==> src/rtl/alu_pkg.sv <==
// Shared definitions for the ALU and its sequencer: op codes, flag bit
// positions, branch-condition encodings and the sequencer state type.
package alu_pkg;

    // Op codes the ALU executes directly
    localparam logic [3:0] OP_ADD   = 4'b0000;
    localparam logic [3:0] OP_ADDC  = 4'b0001;
    localparam logic [3:0] OP_SUB   = 4'b0010;
    localparam logic [3:0] OP_SUBC  = 4'b0011;
    localparam logic [3:0] OP_AND   = 4'b0100;
    localparam logic [3:0] OP_OR    = 4'b0101;
    localparam logic [3:0] OP_XOR   = 4'b0110;
    localparam logic [3:0] OP_CMP   = 4'b0111;
    localparam logic [3:0] OP_INR   = 4'b1000;
    localparam logic [3:0] OP_DCR   = 4'b1001;
    localparam logic [3:0] OP_RLC   = 4'b1010;

    // Op codes handled by the sequencer itself
    localparam logic [3:0] OP_ADD16 = 4'b1011;
    localparam logic [3:0] OP_LOAD  = 4'b1100;
    localparam logic [3:0] OP_LOADH = 4'b1101;

    // Select value parked on the ALU while nothing is executing
    localparam logic [3:0] OP_IDLE  = 4'b1111;

    // Flag bit positions, shared by alu_flags and the PSW
    localparam int FLG_P = 3;
    localparam int FLG_C = 2;
    localparam int FLG_S = 1;
    localparam int FLG_Z = 0;

    // Branch condition encodings for cond_sel
    localparam logic [2:0] COND_NZ = 3'b000;
    localparam logic [2:0] COND_Z  = 3'b001;
    localparam logic [2:0] COND_NC = 3'b010;
    localparam logic [2:0] COND_C  = 3'b011;
    localparam logic [2:0] COND_NP = 3'b100;
    localparam logic [2:0] COND_P  = 3'b101;
    localparam logic [2:0] COND_NS = 3'b110;
    localparam logic [2:0] COND_S  = 3'b111;

    typedef enum logic [1:0] {
        ST_IDLE,
        ST_EXEC,
        ST_EXEC_LO,
        ST_EXEC_HI
    } seq_state_t;

    // True for op codes that the ALU computes (writeback from alu_result/flags)
    function automatic logic is_alu_op(input logic [3:0] op);
        return (op <= OP_RLC);
    endfunction

endpackage

==> src/rtl/alu_sequencer.sv <==
// Control-side partner of the 8-bit ALU: accepts op requests, drives the ALU,
// writes results back into acc (L), acc_hi (H) and the PSW, chains the
// two-step 16-bit add and evaluates branch conditions from the PSW.
module alu_sequencer
    import alu_pkg::*;
#(
    parameter logic [7:0] ACC_RESET = 8'h00,
    parameter logic [3:0] PSW_RESET = 4'h0
) (
    input  logic       clk,
    input  logic       rst,
    input  logic       req_valid,
    output logic       req_ready,
    input  logic [3:0] req_op,
    input  logic [7:0] req_b,
    input  logic [7:0] req_b_hi,
    output logic [3:0] alu_sel,
    output logic [7:0] alu_a,
    output logic [7:0] alu_b,
    output logic       alu_cin,
    input  logic [7:0] alu_result,
    input  logic [3:0] alu_flags,
    output logic [7:0] acc_out,
    output logic [7:0] acc_hi_out,
    output logic [3:0] psw_out,
    input  logic [2:0] cond_sel,
    output logic       cond_true,
    output logic       done,
    output logic       err
);

    seq_state_t state;
    logic [7:0] acc;
    logic [7:0] acc_hi;
    logic [3:0] psw;
    logic [3:0] op_q;
    logic [7:0] b_q;
    logic [7:0] b_hi_q;
    logic       c16;

    assign req_ready  = (state == ST_IDLE);
    assign acc_out    = acc;
    assign acc_hi_out = acc_hi;
    assign psw_out    = psw;

    // Sequencer FSM: latch requests, write back ALU results, pulse done/err
    always_ff @(posedge clk or posedge rst) begin
        if (rst) begin
            state  <= ST_IDLE;
            acc    <= ACC_RESET;
            acc_hi <= ACC_RESET;
            psw    <= PSW_RESET;
            op_q   <= '0;
            b_q    <= '0;
            b_hi_q <= '0;
            c16    <= 1'b0;
            done   <= 1'b0;
            err    <= 1'b0;
        end else begin
            done <= 1'b0;
            err  <= 1'b0;
            case (state)
                ST_IDLE: begin
                    if (req_valid && req_ready) begin
                        op_q   <= req_op;
                        b_q    <= req_b;
                        b_hi_q <= req_b_hi;
                        state  <= (req_op == OP_ADD16) ? ST_EXEC_LO : ST_EXEC;
                    end
                end
                ST_EXEC: begin
                    if (is_alu_op(op_q)) begin
                        // CMP leaves the ALU result undefined, so only flags land
                        if (op_q != OP_CMP) begin
                            acc <= alu_result;
                        end
                        psw <= alu_flags;
                    end else if (op_q == OP_LOAD) begin
                        acc <= b_q;
                    end else if (op_q == OP_LOADH) begin
                        acc_hi <= b_q;
                    end else begin
                        err <= 1'b1;
                    end
                    done  <= 1'b1;
                    state <= ST_IDLE;
                end
                ST_EXEC_LO: begin
                    acc   <= alu_result;
                    c16   <= alu_flags[FLG_C];
                    state <= ST_EXEC_HI;
                end
                ST_EXEC_HI: begin
                    acc_hi     <= alu_result;
                    psw[FLG_C] <= alu_flags[FLG_C];
                    done       <= 1'b1;
                    state      <= ST_IDLE;
                end
                default: state <= ST_IDLE;
            endcase
        end
    end

    // ALU operand/select drive for the current state; parked values when idle
    always_comb begin
        alu_sel = OP_IDLE;
        alu_a   = 8'h00;
        alu_b   = 8'h00;
        alu_cin = 1'b0;
        case (state)
            ST_EXEC: begin
                alu_sel = op_q;
                alu_a   = acc;
                alu_b   = b_q;
                alu_cin = psw[FLG_C];
            end
            ST_EXEC_LO: begin
                alu_sel = OP_ADD;
                alu_a   = acc;
                alu_b   = b_q;
                alu_cin = 1'b0;
            end
            ST_EXEC_HI: begin
                alu_sel = OP_ADDC;
                alu_a   = acc_hi;
                alu_b   = b_hi_q;
                alu_cin = c16;
            end
            default: ;
        endcase
    end

    // Branch condition evaluated straight from the PSW
    always_comb begin
        cond_true = 1'b0;
        case (cond_sel)
            COND_NZ: cond_true = ~psw[FLG_Z];
            COND_Z:  cond_true =  psw[FLG_Z];
            COND_NC: cond_true = ~psw[FLG_C];
            COND_C:  cond_true =  psw[FLG_C];
            COND_NP: cond_true = ~psw[FLG_P];
            COND_P:  cond_true =  psw[FLG_P];
            COND_NS: cond_true = ~psw[FLG_S];
            COND_S:  cond_true =  psw[FLG_S];
            default: cond_true = 1'b0;
        endcase
    end

endmodule
==> config.mk <==
export PLATFORM = ihp-sg13g2
export DESIGN_NAME = alu_sequencer
export DESIGN_NICKNAME = d
export VERILOG_FILES = /design/src/rtl/alu_pkg.sv /design/src/rtl/alu_sequencer.sv
export SDC_FILE = /design/constraint.sdc
export NUM_CORES = 1
export LEC_CHECK = 0
export ABC_AREA = 0
export BUFFER_PORTS_ARGS = -buffer_cell sg13g2_buf_4
export CAP_MARGIN = 20
export CORE_MARGIN = 20
export CORE_UTILIZATION = 56
export DETAILED_ROUTE_END_ITERATION = 7
export MAX_ROUTING_LAYER = Metal4
export PLACE_DENSITY = 0.95
export SLEW_MARGIN = 20
export SYNTH_ARGS = -nofsm -noshare
export SYNTH_HDL_FRONTEND = slang
export SYNTH_SLANG_ARGS = --single-unit
==> constraint.sdc <==
create_clock -name clk -period 3.38 [get_ports clk]
set_clock_uncertainty 0.15 [all_clocks]
set_input_delay 0.507 -clock clk [delete_from_list [all_inputs] [get_ports clk]]
set_output_delay 0.507 -clock clk [all_outputs]
set_load 0.01 [all_outputs]
== Word-level counts from Yosys, hierarchy flattened ==
Cells that the tools add are included.

* Add/subtract/negate cells: 0
* Multipliers: 0
* Divide/modulo/power cells: 0
* Magnitude comparators: 1
* Equality and inequality tests: 21
* Shift-type cells: 0
* Mux-type cells: 23
* Bitwise gates (word level): 4
* Reductions and logical operators: 12

{| class="wikitable"
|+ Operators with widths
! cell !! number
|-
| $pmux W8 S2 || 4
|-
| $mux W8 || 6
|-
| $eq A3 B3 Y1 const B || 4
|-
| $eq A4 B4 Y1 const B || 3
|-
| $pmux W4 S3 || 1
|-
| $ne A2 B2 Y1 const B || 4
|-
| $pmux W1 S8 || 1
|-
| $eq A3 B2 Y1 const B || 2
|-
| $ne A3 B3 Y1 const B || 2
|-
| $pmux W2 S3 || 1
|-
| $reduce_and A2 Y1 || 3
|-
| $mux W1 || 5
|-
| $eq A2 B2 Y1 const B || 2
|-
| $le A4 B4 Y1 const B || 1
|-
| $mux W2 || 2
|-
| $ne A4 B3 Y1 const B || 1
|-
| $not A1 Y1 || 4
|-
| $pmux W1 S2 || 2
|-
| $reduce_and A4 Y1 || 1
|-
| $reduce_bool A2 Y1 || 2
|-
| $reduce_or A2 Y1 || 2
|-
| $eq A3 B1 Y1 const B || 1
|-
| $logic_not A3 Y1 || 1
|-
| $mux W3 || 1
|-
| 5 further kinds || 5
|}

* Register bits: 45
* Latch bits: 0
* Memory bits (writable): 0
* Memory bits (read-only): 0
* Input port bits: 38
* Output and inout bits: 45
* Logic and storage cells: 72
* Memories kept: 0

== Longest topological paths before layout ==
Gate-level depths: netlist (run 1).

* Depth in word-level cells: 5
* Mapped depth: 6
* Depth with buffers taken out: 4

== Worst setup path before layout (run 1) ==
OpenSTA, ideal clock, no wires.

* Path kind: input to output
* Start point: input port cond_sel[1]
* End point: output port cond_true
* Arrival: 0.827 ns
* Data required time: 2.723 ns
* Setup slack: 1.896 ns
* Stages on the path: 2
* Path buffers: 0
* Path through: mux4_1 -> xnor2_1

* Word-level cells in the longest chain between the ends: 2

{| class="wikitable"
|+ Ends and longest elaborated chain
! what !! line !! RTL
|-
| start, declared || alu_sequencer.sv:26 || <nowiki>input logic [2:0] cond_sel,</nowiki>
|-
| $eq A3 B3 Y1, or another cell as far along || alu_sequencer.sv:136 || <nowiki>case (cond_sel)</nowiki>
|-
| $pmux W1 S8 * || alu_sequencer.sv:136 ||
|-
| end, declared || alu_sequencer.sv:27 || <nowiki>output logic cond_true,</nowiki>
|}

Every way passes the cells marked *; elsewhere a longest branch is shown, timed or not.

== Worst setup path after layout (run 1) ==
* Start point: register state[1]
* End point: output port alu_b[3]

* Word-level cells in the longest chain between the ends: 3

{| class="wikitable"
|+ Ends and longest elaborated chain
! what !! line !! RTL
|-
| start, declared || alu_sequencer.sv:32 || <nowiki>seq_state_t state;</nowiki>
|-
| start signal, assigned || alu_sequencer.sv:68 || <nowiki>state <= (req_op == OP_ADD16) ? ST_EXEC_LO : ST_EXEC;</nowiki>
|-
| $eq A2 B1 Y1 / $eq A2 B2 Y1 (equally long branches) || alu_sequencer.sv:110 || <nowiki>case (state)</nowiki>
|-
| $reduce_or A2 Y1 (no source line) || -- ||
|-
| $pmux W8 S2 * || alu_sequencer.sv:110 ||
|-
| end, declared || alu_sequencer.sv:19 || <nowiki>output logic [7:0] alu_b,</nowiki>
|}

Marked as above.

==> results of run 1 <==
[cell usage in the layout, fill, tap and decap left out, drive strengths merged]
cell type	synthesis	routed
nor3	2	2
or2	1	1
nand2b	4	4
nand4	1	1
nor2b	1	1
a22oi	16	16
xnor2	1	1
a21oi	7	7
nand3b	1	1
dfrbpq	45	45
buf	11	107
mux4	1	1
o21ai	5	5
mux2	64	64
inv	24	27
nand2	4	4
and2	2	2
nor2	6	6
nand3	1	1
[report_power, final]
part / switching (mW) / internal (mW)
combinational: 0.193 / 0.350
sequential: 0.103 / 0.948
clock: 0.114 / 0.100
total: 0.410 / 1.40
[stage by stage]
stage / hold slack (ps) / power [mW]
detailed placement: 161 / 1.61
finish: 175 / 1.81
global placement: 159 / 1.59
global route: 187 / 1.90
floorplan: 69.1 / 1.31
CTS: 174 / 1.83
[cell type report]
cell class	count	share of cell area (%)
multi-input cells	117	31.0
repair buffers	98	23.8
inverters	24	2.38
flip-flops and latches	45	40.1
clock buffers	9	2.38
clock inverters	3	0.297
[critical path: stages (launching register included)]
cell and delay (ps):
dfrbpq_1 240, buf_1 180, buf_1 240, nand2b_2 130, nand2_1 110, buf_1 180, a22oi_1 90, inv_1 50
buf_4 100
[registers in the layout, summed over array words and instances (netlist names)]
| register | cells |
|---|---|
| b_q | 8 |
| acc_out | 8 |
| done | 1 |
| state | 2 |
| acc_hi_out | 8 |
| op_q | 4 |
| psw_out | 4 |
| err | 1 |
| b_hi_q | 8 |
| c16 | 1 |
[cell families after synthesis]
logic type / share of synthesized area [%]
AO/OA/AOI/OAI: 6.74
XOR/XNOR: 0.347
buffers and inverters: 6.71
flip-flops: 52.6
multiplexers: 28.6
AND/OR/NAND/NOR: 4.94
[worst max-delay path by stage]
stage | start | endpoint | slack, ps
after floorplan | rst | acc_hi_out[0] | 1730
after global placement | state[1] | alu_a[5] | 1510
after detailed placement | state[1] | alu_b[0] | 1450
after CTS | state[1] | alu_b[0] | 1190
after global routing | state[1] | alu_b[3] | 1050
final | state[1] | alu_b[3] | 1170
[per-layer routing]
layer | vias to the layer above | wire [um] | part of all wire [%]
Metal3 | 33 | 3320 | 40
Metal2 | 770 | 4930 | 59
Metal5 | - | 0 | 0
Metal1 | 919 | - | -
Metal4 | 0 | 158 | 1.9
==> impl_metrics.yaml, run 1 <==
status:
  status: "completed"
floorplanning:
  taps: 0
  die_y_um: 126
  die-area_um2: 16000
  rows: 22
  core-area_um2: 7150
  die_w_um: 126
  start_util_pct: 58.6
  io_pins: 83
grt:
  grt_usage_pct: 10.8
  overflow: 0
  antenna_found_initial: 0
  gr-usage-metal3_pct: 10.8
  grt_pass1_vias: 1905
  grt_use_metal2_pct: 21.4
  grt_pass1_wl_um: 13300
  metal4_usage_pct: 0.120
  grt_max_degree: 9
  grt_busiest_layer: "Metal2"
synthesis:
  ys_seq_area_share_pct: 52.6
  syn_avg_cell_area_um2: 21.3
  synth_flop_cell: "dfrbpq_1"
  ys_top_cells_by_area: "dfrbpq_1 (53%), mux2_1 (28%), a22oi_1 (4.1%)"
  yosysWarnings: 1
  synthCells: 197
  netlist_area_um2: 4190
  synth_top_area_share_pct: 52.6
  synth_most_common_cell: "mux2_1"
  synth_nets: 235
  synth.distinct_cells: 23
  ys_ff_latch: 45
  yosys-top-cells-count: "mux2_1 (64), dfrbpq_1 (45), inv_1 (24)"
  synth_top_cell_by_area: "dfrbpq_1"
cts:
  cts_resized: 0
  ctsHoldBuffers: 0
  clockBufferDepth: 2
  cts_root_buffer: "buf_4"
  clk_pin_slew_ps: 50
  numCtsBuffers: 9
  cts_sinks: 45
  cts_tree: "built"
  cts_setup_buffers: 0
  htree_levels: 3
  insertion_delay_ps: 230
sta:
  drv_slew: 0
  fin_tns_setup_ps: 0
  fin_ws_ps: 1170
  hold_viol: 0
  fin_crit_sh_pct: 65.3
  clock.fmax_ghz: 0.453
  worst_slew_pin_slew_ps: 583
  finalSetupViolations: 0
  fin_crit_ps: 2210
  drv_fanout: 0
  slew_headroom_pct: 76.7
  rsz0062_at_grt: "no"
placement:
  dp_worst_setup_slack_ps: 1450
  placed_area_um2: 5350
  dp_hpwl_um: 7090
  place_inst: 284
  io_buffers: 82
  routabilityCongestion: 0.653
detailed_routing:
  viasPerCell: 5.82
  drc_errors: 0
  antenna_left: 0
  vias: 1722
  drt_iter0_drc: 58
  wl_per_cell_um: 28.4
  wl_um: 8410
  firstDrtPassIters: 4
worst_hold_path:
  hold-path-cell-count: 1
  holdPathEnd: "b_hi_q[1]"
  min_from: "b_hi_q[1]"
  hold_class: "flop to flop"
final_layout:
  fill_cells: 281
  seq_area_um2: 2200
  insertedDiodeCount: 0
  multi_input_area_um2: 1700
  stdcell_area_um2: 5490
  final_util_pct: 76.9
  area_growth_pct: 31.1
  fin_nets: 333
  final_cells: 296
  drive_gt1_share_pct: 31.4
worst_setup_path:
  reg2reg_depth: 6
  cp.arrival_ps: 1550
  r2r-end: "acc_out[2]"
  rrSetupSlack_ps: 1690
  cp.required_ps: 2720
  worstSetupPathType: "flop to output pin"
  critPathLaunchType: "flop"
  cp-end-kind: "output pin"
  crit_fanout: 8
  r2r-start: "state[1]"
pwr:
  power_leakage_nw: 152
  power.density_nw_per_um2: 329
  ir_drop_uv: 1950
job:
  drv_cap: 0
(Power assumes the default switching activity.)
==> inputs of run 2 (changes only) <==
--- a/config.mk
+++ b/config.mk
@@ -9,10 +9,10 @@
 export BUFFER_PORTS_ARGS = -buffer_cell sg13g2_buf_4
 export CAP_MARGIN = 20
 export CORE_MARGIN = 20
-export CORE_UTILIZATION = 56
+export CORE_UTILIZATION = 52
 export DETAILED_ROUTE_END_ITERATION = 7
 export MAX_ROUTING_LAYER = Metal4
-export PLACE_DENSITY = 0.95
+export PLACE_DENSITY = 0.92
 export SLEW_MARGIN = 20
 export SYNTH_ARGS = -nofsm -noshare
 export SYNTH_HDL_FRONTEND = slang
==> constraint.sdc (replaced) <==
create_clock -name clk -period 2.2 [get_ports clk]
set_clock_uncertainty 0.15 [all_clocks]
set_input_delay 0.33 -clock clk [delete_from_list [all_inputs] [get_ports clk]]
set_output_delay 0.33 -clock clk [all_outputs]
set_load 0.01 [all_outputs]
==> run 2 against run 1 <==
  * Worst hold slack worse by 35 ps
  * Sequential share of layout area down 0.17 points
  * Worst setup slack worse by 910 ps
  * Routed wire length up 2.3%
  * Largest power group unchanged
==> impl_metrics.yaml, run 2 (synthesis gave the netlist of run 1 again) <==
status:
  status: "completed"
sta:
  hold_viol: 0
  worst_slew_pin_slew_ps: 590
  drv_slew: 0
  finalSetupViolations: 0
  rsz0062_at_grt: "no"
  fin_tns_setup_ps: 0
  drv_fanout: 0
  slew_headroom_pct: 76.5
  clock.fmax_ghz: 0.517
  fin_crit_sh_pct: 88.0
  fin_crit_ps: 1940
detailed_routing:
  drt_iter0_drc: 59
  antenna_left: 0
  wl_per_cell_um: 28.8
  firstDrtPassIters: 4
  wl_metal4_um: 152
  wl_metal3_um: 3510
  wl_um: 8600
  drc_errors: 0
  viasPerCell: 5.97
  dr.max_layer_used: "Metal4"
  wl_metal2_um: 4950
  vias: 1785
placement:
  io_buffers: 82
  place_inst: 287
  dp_hpwl_um: 7090
  routabilityCongestion: 0.666
grt:
  antenna_found_initial: 0
  grt_usage_pct: 10.0
  grt_pass1_wl_um: 13300
  overflow: 0
  grt_max_degree: 9
  grt_pass1_vias: 1886
pwr:
  ir_drop_uv: 3360
  power.density_nw_per_um2: 503
  power_leakage_nw: 188
floorplanning:
  core-area_um2: 7760
  taps: 0
  die_w_um: 130
  start_util_pct: 54.0
  rows: 23
  die_y_um: 130
  io_pins: 83
  die-area_um2: 16800
worst_setup_path:
  critPathSlowestCell: "dfrbpq_1"
  cp.required_ps: 1720
  worst_path_most_repeated_cell: "buf_1"
  crit_family: "buffers and inverters"
  worstSetupPathType: "flop to output pin"
  crit_fanout: 8
  worstPathCellList: "buf_1 > nand2b_2 > nand2_1 > buf_1 > a22oi_1 > inv_1 > buf_4"
  worst-path-buf-inv: 4
  cp.arrival_ps: 1460
  slowest_delay_ps: 270
  cp-end-kind: "output pin"
  critPathLaunchType: "flop"
cts:
  cts_sinks: 45
  numCtsBuffers: 9
  cts_root_buffer: "buf_4"
  clk_pin_slew_ps: 40
  htree_levels: 3
  cts_setup_buffers: 0
  cts_resized: 0
  cts_tree: "built"
  ctsHoldBuffers: 0
  insertion_delay_ps: 230
  clockBufferDepth: 2
final_layout:
  final_common_cell: "buf_4"
  insertedDiodeCount: 0
  area_growth_pct: 31.7
  drive_gt1_share_pct: 31.4
  final_cells: 299
  fin_nets: 336
  final_cell_mix: "buf_4 (91), mux2_1 (64), dfrbpq_1 (45), inv_1 (27), buf_1 (18)"
worst_hold_path:
  hold_class: "primary input to flop"
job:
  drv_cap: 0
run 2: cell type report:
cell class,instances,area [um2]
timing repair buffer,101,1330
clock inverter,3,16.3
multi-input combinational,117,1700
clock buffer,9,131
sequential,45,2200
fill,342,2250
inverter,24,131
run 2: power by group:
part | total (mW) | internal [mW] | switching [mW]
registers | 1.62 | 1.46 | 0.159
logic | 0.836 | 0.540 | 0.296
clock network | 0.324 | 0.154 | 0.170
run 2: final timing paths:
path / from / end / slack, ps / depth (start not counted)
max: state[1] / alu_b[0] / 260 / 7
min: req_b_hi[0] / b_hi_q[0] / 140 / 2
max reg2reg: state[1] / acc_out[6] / 630 / 5
min reg2reg: b_hi_q[0] / b_hi_q[0] / 170 / 1
max in group asynchronous: rst / acc_hi_out[4] / 1140 / 4
min in group asynchronous: rst / b_q[7] / 280 / 2
run 2: per-stage QoR:
step	hold slack [ps]	power (mW)	utilization [%]	setup WS, ps	area [um2]
after floorplan	69.1	2.01	-	727	4190
after global placement	161	2.45	69.2	591	5370
after detailed placement	165	2.48	69.2	510	5370
after CTS	131	2.80	71.1	264	5520
after global routing	116	2.90	71.1	138	5520
final	140	2.78	71.1	264	5520
run 2: worst register-to-register path: stages (launching register included):
cell      delay [ps]
dfrbpq_1         250
buf_1            200
nand2b_2          90
nand3b_1         410
mux2_1           240
mux2_1           110
run 2: layer usage:
layer,GRT usage [%],vias to the layer above
Metal1,-,929
Metal2,19.9,822
Metal3,10.1,34
Metal4,0,0
Metal5,-,-
==> inputs of run 3 (changes only) <==
--- a/config.mk
+++ b/config.mk
@@ -12,7 +12,7 @@
 export CORE_UTILIZATION = 52
 export DETAILED_ROUTE_END_ITERATION = 7
 export MAX_ROUTING_LAYER = Metal4
-export PLACE_DENSITY = 0.92
+export PLACE_DENSITY_LB_ADDON = 0.3
 export SLEW_MARGIN = 20
 export SYNTH_ARGS = -nofsm -noshare
 export SYNTH_HDL_FRONTEND = slang
==> run 3 against run 2 <==
  * Routed wire length is 1.7% higher
  * Sequential share of layout area rose by 0.053 points
  * Worst hold slack improved by 3.7 ps
  * Clock power about the same
  * Cell count fell by 0.33%
  * Via count fell by 1.3%
  * Sequential cell count did not move
  * Highest routed layer unchanged
  * Cell area fell by 0.13%
  * Maximum frequency grew 3.0%
  * Non-clock buffer count shrank 1
  * Die area is the same
  * Critical path type unchanged
==> impl_metrics.yaml, run 3 (synthesis gave the netlist of run 1 again) <==
worst_setup_path:
  reg2reg_depth: 6
  worstSetupPathType: "flop to output pin"
  rrSetupSlack_ps: 500
  cp-end-kind: "output pin"
  cp.required_ps: 1720
  cp.arrival_ps: 1400
  r2r-start: "state[0]"
  critPathLaunchType: "flop"
  r2r-end: "acc_out[2]"
  crit_fanout: 8
sta:
  fin_tns_setup_ps: 0
  finalSetupViolations: 0
  fin_hold_ws_ps: 143
  drv_slew: 0
  fin_ws_ps: 321
  worst_slew_pin_slew_ps: 591
  fin_crit_sh_pct: 85.4
  slew_headroom_pct: 76.4
  drv_fanout: 0
  clock.fmax_ghz: 0.532
  fin_crit_ps: 1880
  hold_viol: 0
  rsz0062_at_grt: "no"
grt:
  grt_usage_pct: 10.1
  overflow: 0
  antenna_found_initial: 0
  grt_max_degree: 9
  grt_pass1_wl_um: 13400
  grt_pass1_vias: 1824
cts:
  htree_levels: 3
  cts_tree: "built"
  cts_sinks: 45
  ctsHoldBuffers: 0
  insertion_delay_ps: 220
  clockBufferDepth: 2
  clk_pin_slew_ps: 40
  numCtsBuffers: 9
  cts_setup_buffers: 0
  cts_resized: 0
  cts_root_buffer: "buf_4"
final_layout:
  fin_nets: 335
  area_growth_pct: 31.5
  fill_cells: 367
  final_cell_mix: "buf_4 (91), mux2_1 (64), dfrbpq_1 (45), inv_1 (27), buf_1 (17)"
  final_cells: 298
  insertedDiodeCount: 0
  drive_gt1_share_pct: 31.5
  final_common_cell: "buf_4"
  stdcell_area_um2: 5510
pwr:
  intPower_mw: 2.15
  power_leakage_nw: 183
  power.density_nw_per_um2: 506
  p_switching_uw: 633
  power_frac_comb_pct: 30.3
  p_clk_share_pct: 11.7
  swShare_pct: 22.7
  ir_drop_uv: 5790
  pwr-share-seq_pct: 58.0
placement:
  place_inst: 286
  io_buffers: 82
  dp_hpwl_um: 7160
  dp_worst_setup_slack_ps: 526
  placed_area_um2: 5360
  routabilityCongestion: 0.699
floorplanning:
  core-area_um2: 7760
  io_pins: 83
  die-area_um2: 16800
  die_y_um: 130
  start_util_pct: 54.0
  taps: 0
  rows: 23
  die_w_um: 130
worst_hold_path:
  holdPathEnd: "b_hi_q[1]"
  hold_class: "primary input to flop"
  min_from: "req_b_hi[1]"
  hold-path-cell-count: 2
detailed_routing:
  wl_metal3_um: 3410
  antenna_left: 0
  wl_um: 8750
  drt_iter0_drc: 119
  wl_metal2_um: 5140
  drc_errors: 0
  wl_per_cell_um: 29.4
  wl_metal4_um: 197
  vias: 1761
  firstDrtPassIters: 4
  viasPerCell: 5.91
job:
  drv_cap: 0
status:
  status: "completed"
run 3: cell count changes in the layout (fill, tap and decap cells not counted):
cell / previous run / this run
buf_1: 18 / 17
run 3: power groups by stage:
stage	Combinational (mW)	Clock (mW)	Sequential, mW
after floorplan	0.403	0	1.61
after global placement	0.835	0	1.63
after detailed placement	0.851	0	1.64
after CTS	0.854	0.337	1.62
after global routing	0.902	0.368	1.64
final	0.843	0.327	1.61
run 3: worst max-delay path by stage:
stage | slack, ps | endpoint | from
5_1_grt | 240 | alu_b[4] | state[1]
3_3_place_gp | 600 | acc_out[2] | state[0]
4_1_cts | 330 | alu_b[3] | state[1]
6_report | 320 | alu_b[3] | state[1]
2_1_floorplan | 730 | acc_hi_out[0] | rst
3_5_place_dp | 530 | acc_out[2] | state[0]
run 3: layout make-up:
cell class | instances | area, um2 | share of cell area (%)
clock buffer | 9 | 131 | 2.37
clock inverter | 3 | 16.3 | 0.296
inverter | 24 | 131 | 2.37
multi-input combinational | 117 | 1700 | 30.9
sequential | 45 | 2200 | 40.0
timing repair buffer | 100 | 1320 | 24.0
run 3: routing by layer:
metal | track usage, % | share of wire, %
Metal5 | - | 0
Metal4 | 0 | 2.3
Metal3 | 9.96 | 39
Metal2 | 20.3 | 59
run 3: critical path, stage by stage, from the launching register on:
cell	delay [ps]
dfrbpq_1	280
buf_2	170
and2_1	240
buf_1	220
a22oi_1	120
inv_1	50
buf_4	90
run 3: metrics by stage:
step,util [%],power (mW)
final,71.0,2.79
after floorplan,-,2.01
after global placement,69.1,2.47
after detailed placement,69.1,2.49
after global routing,71.0,2.91
after CTS,71.0,2.81
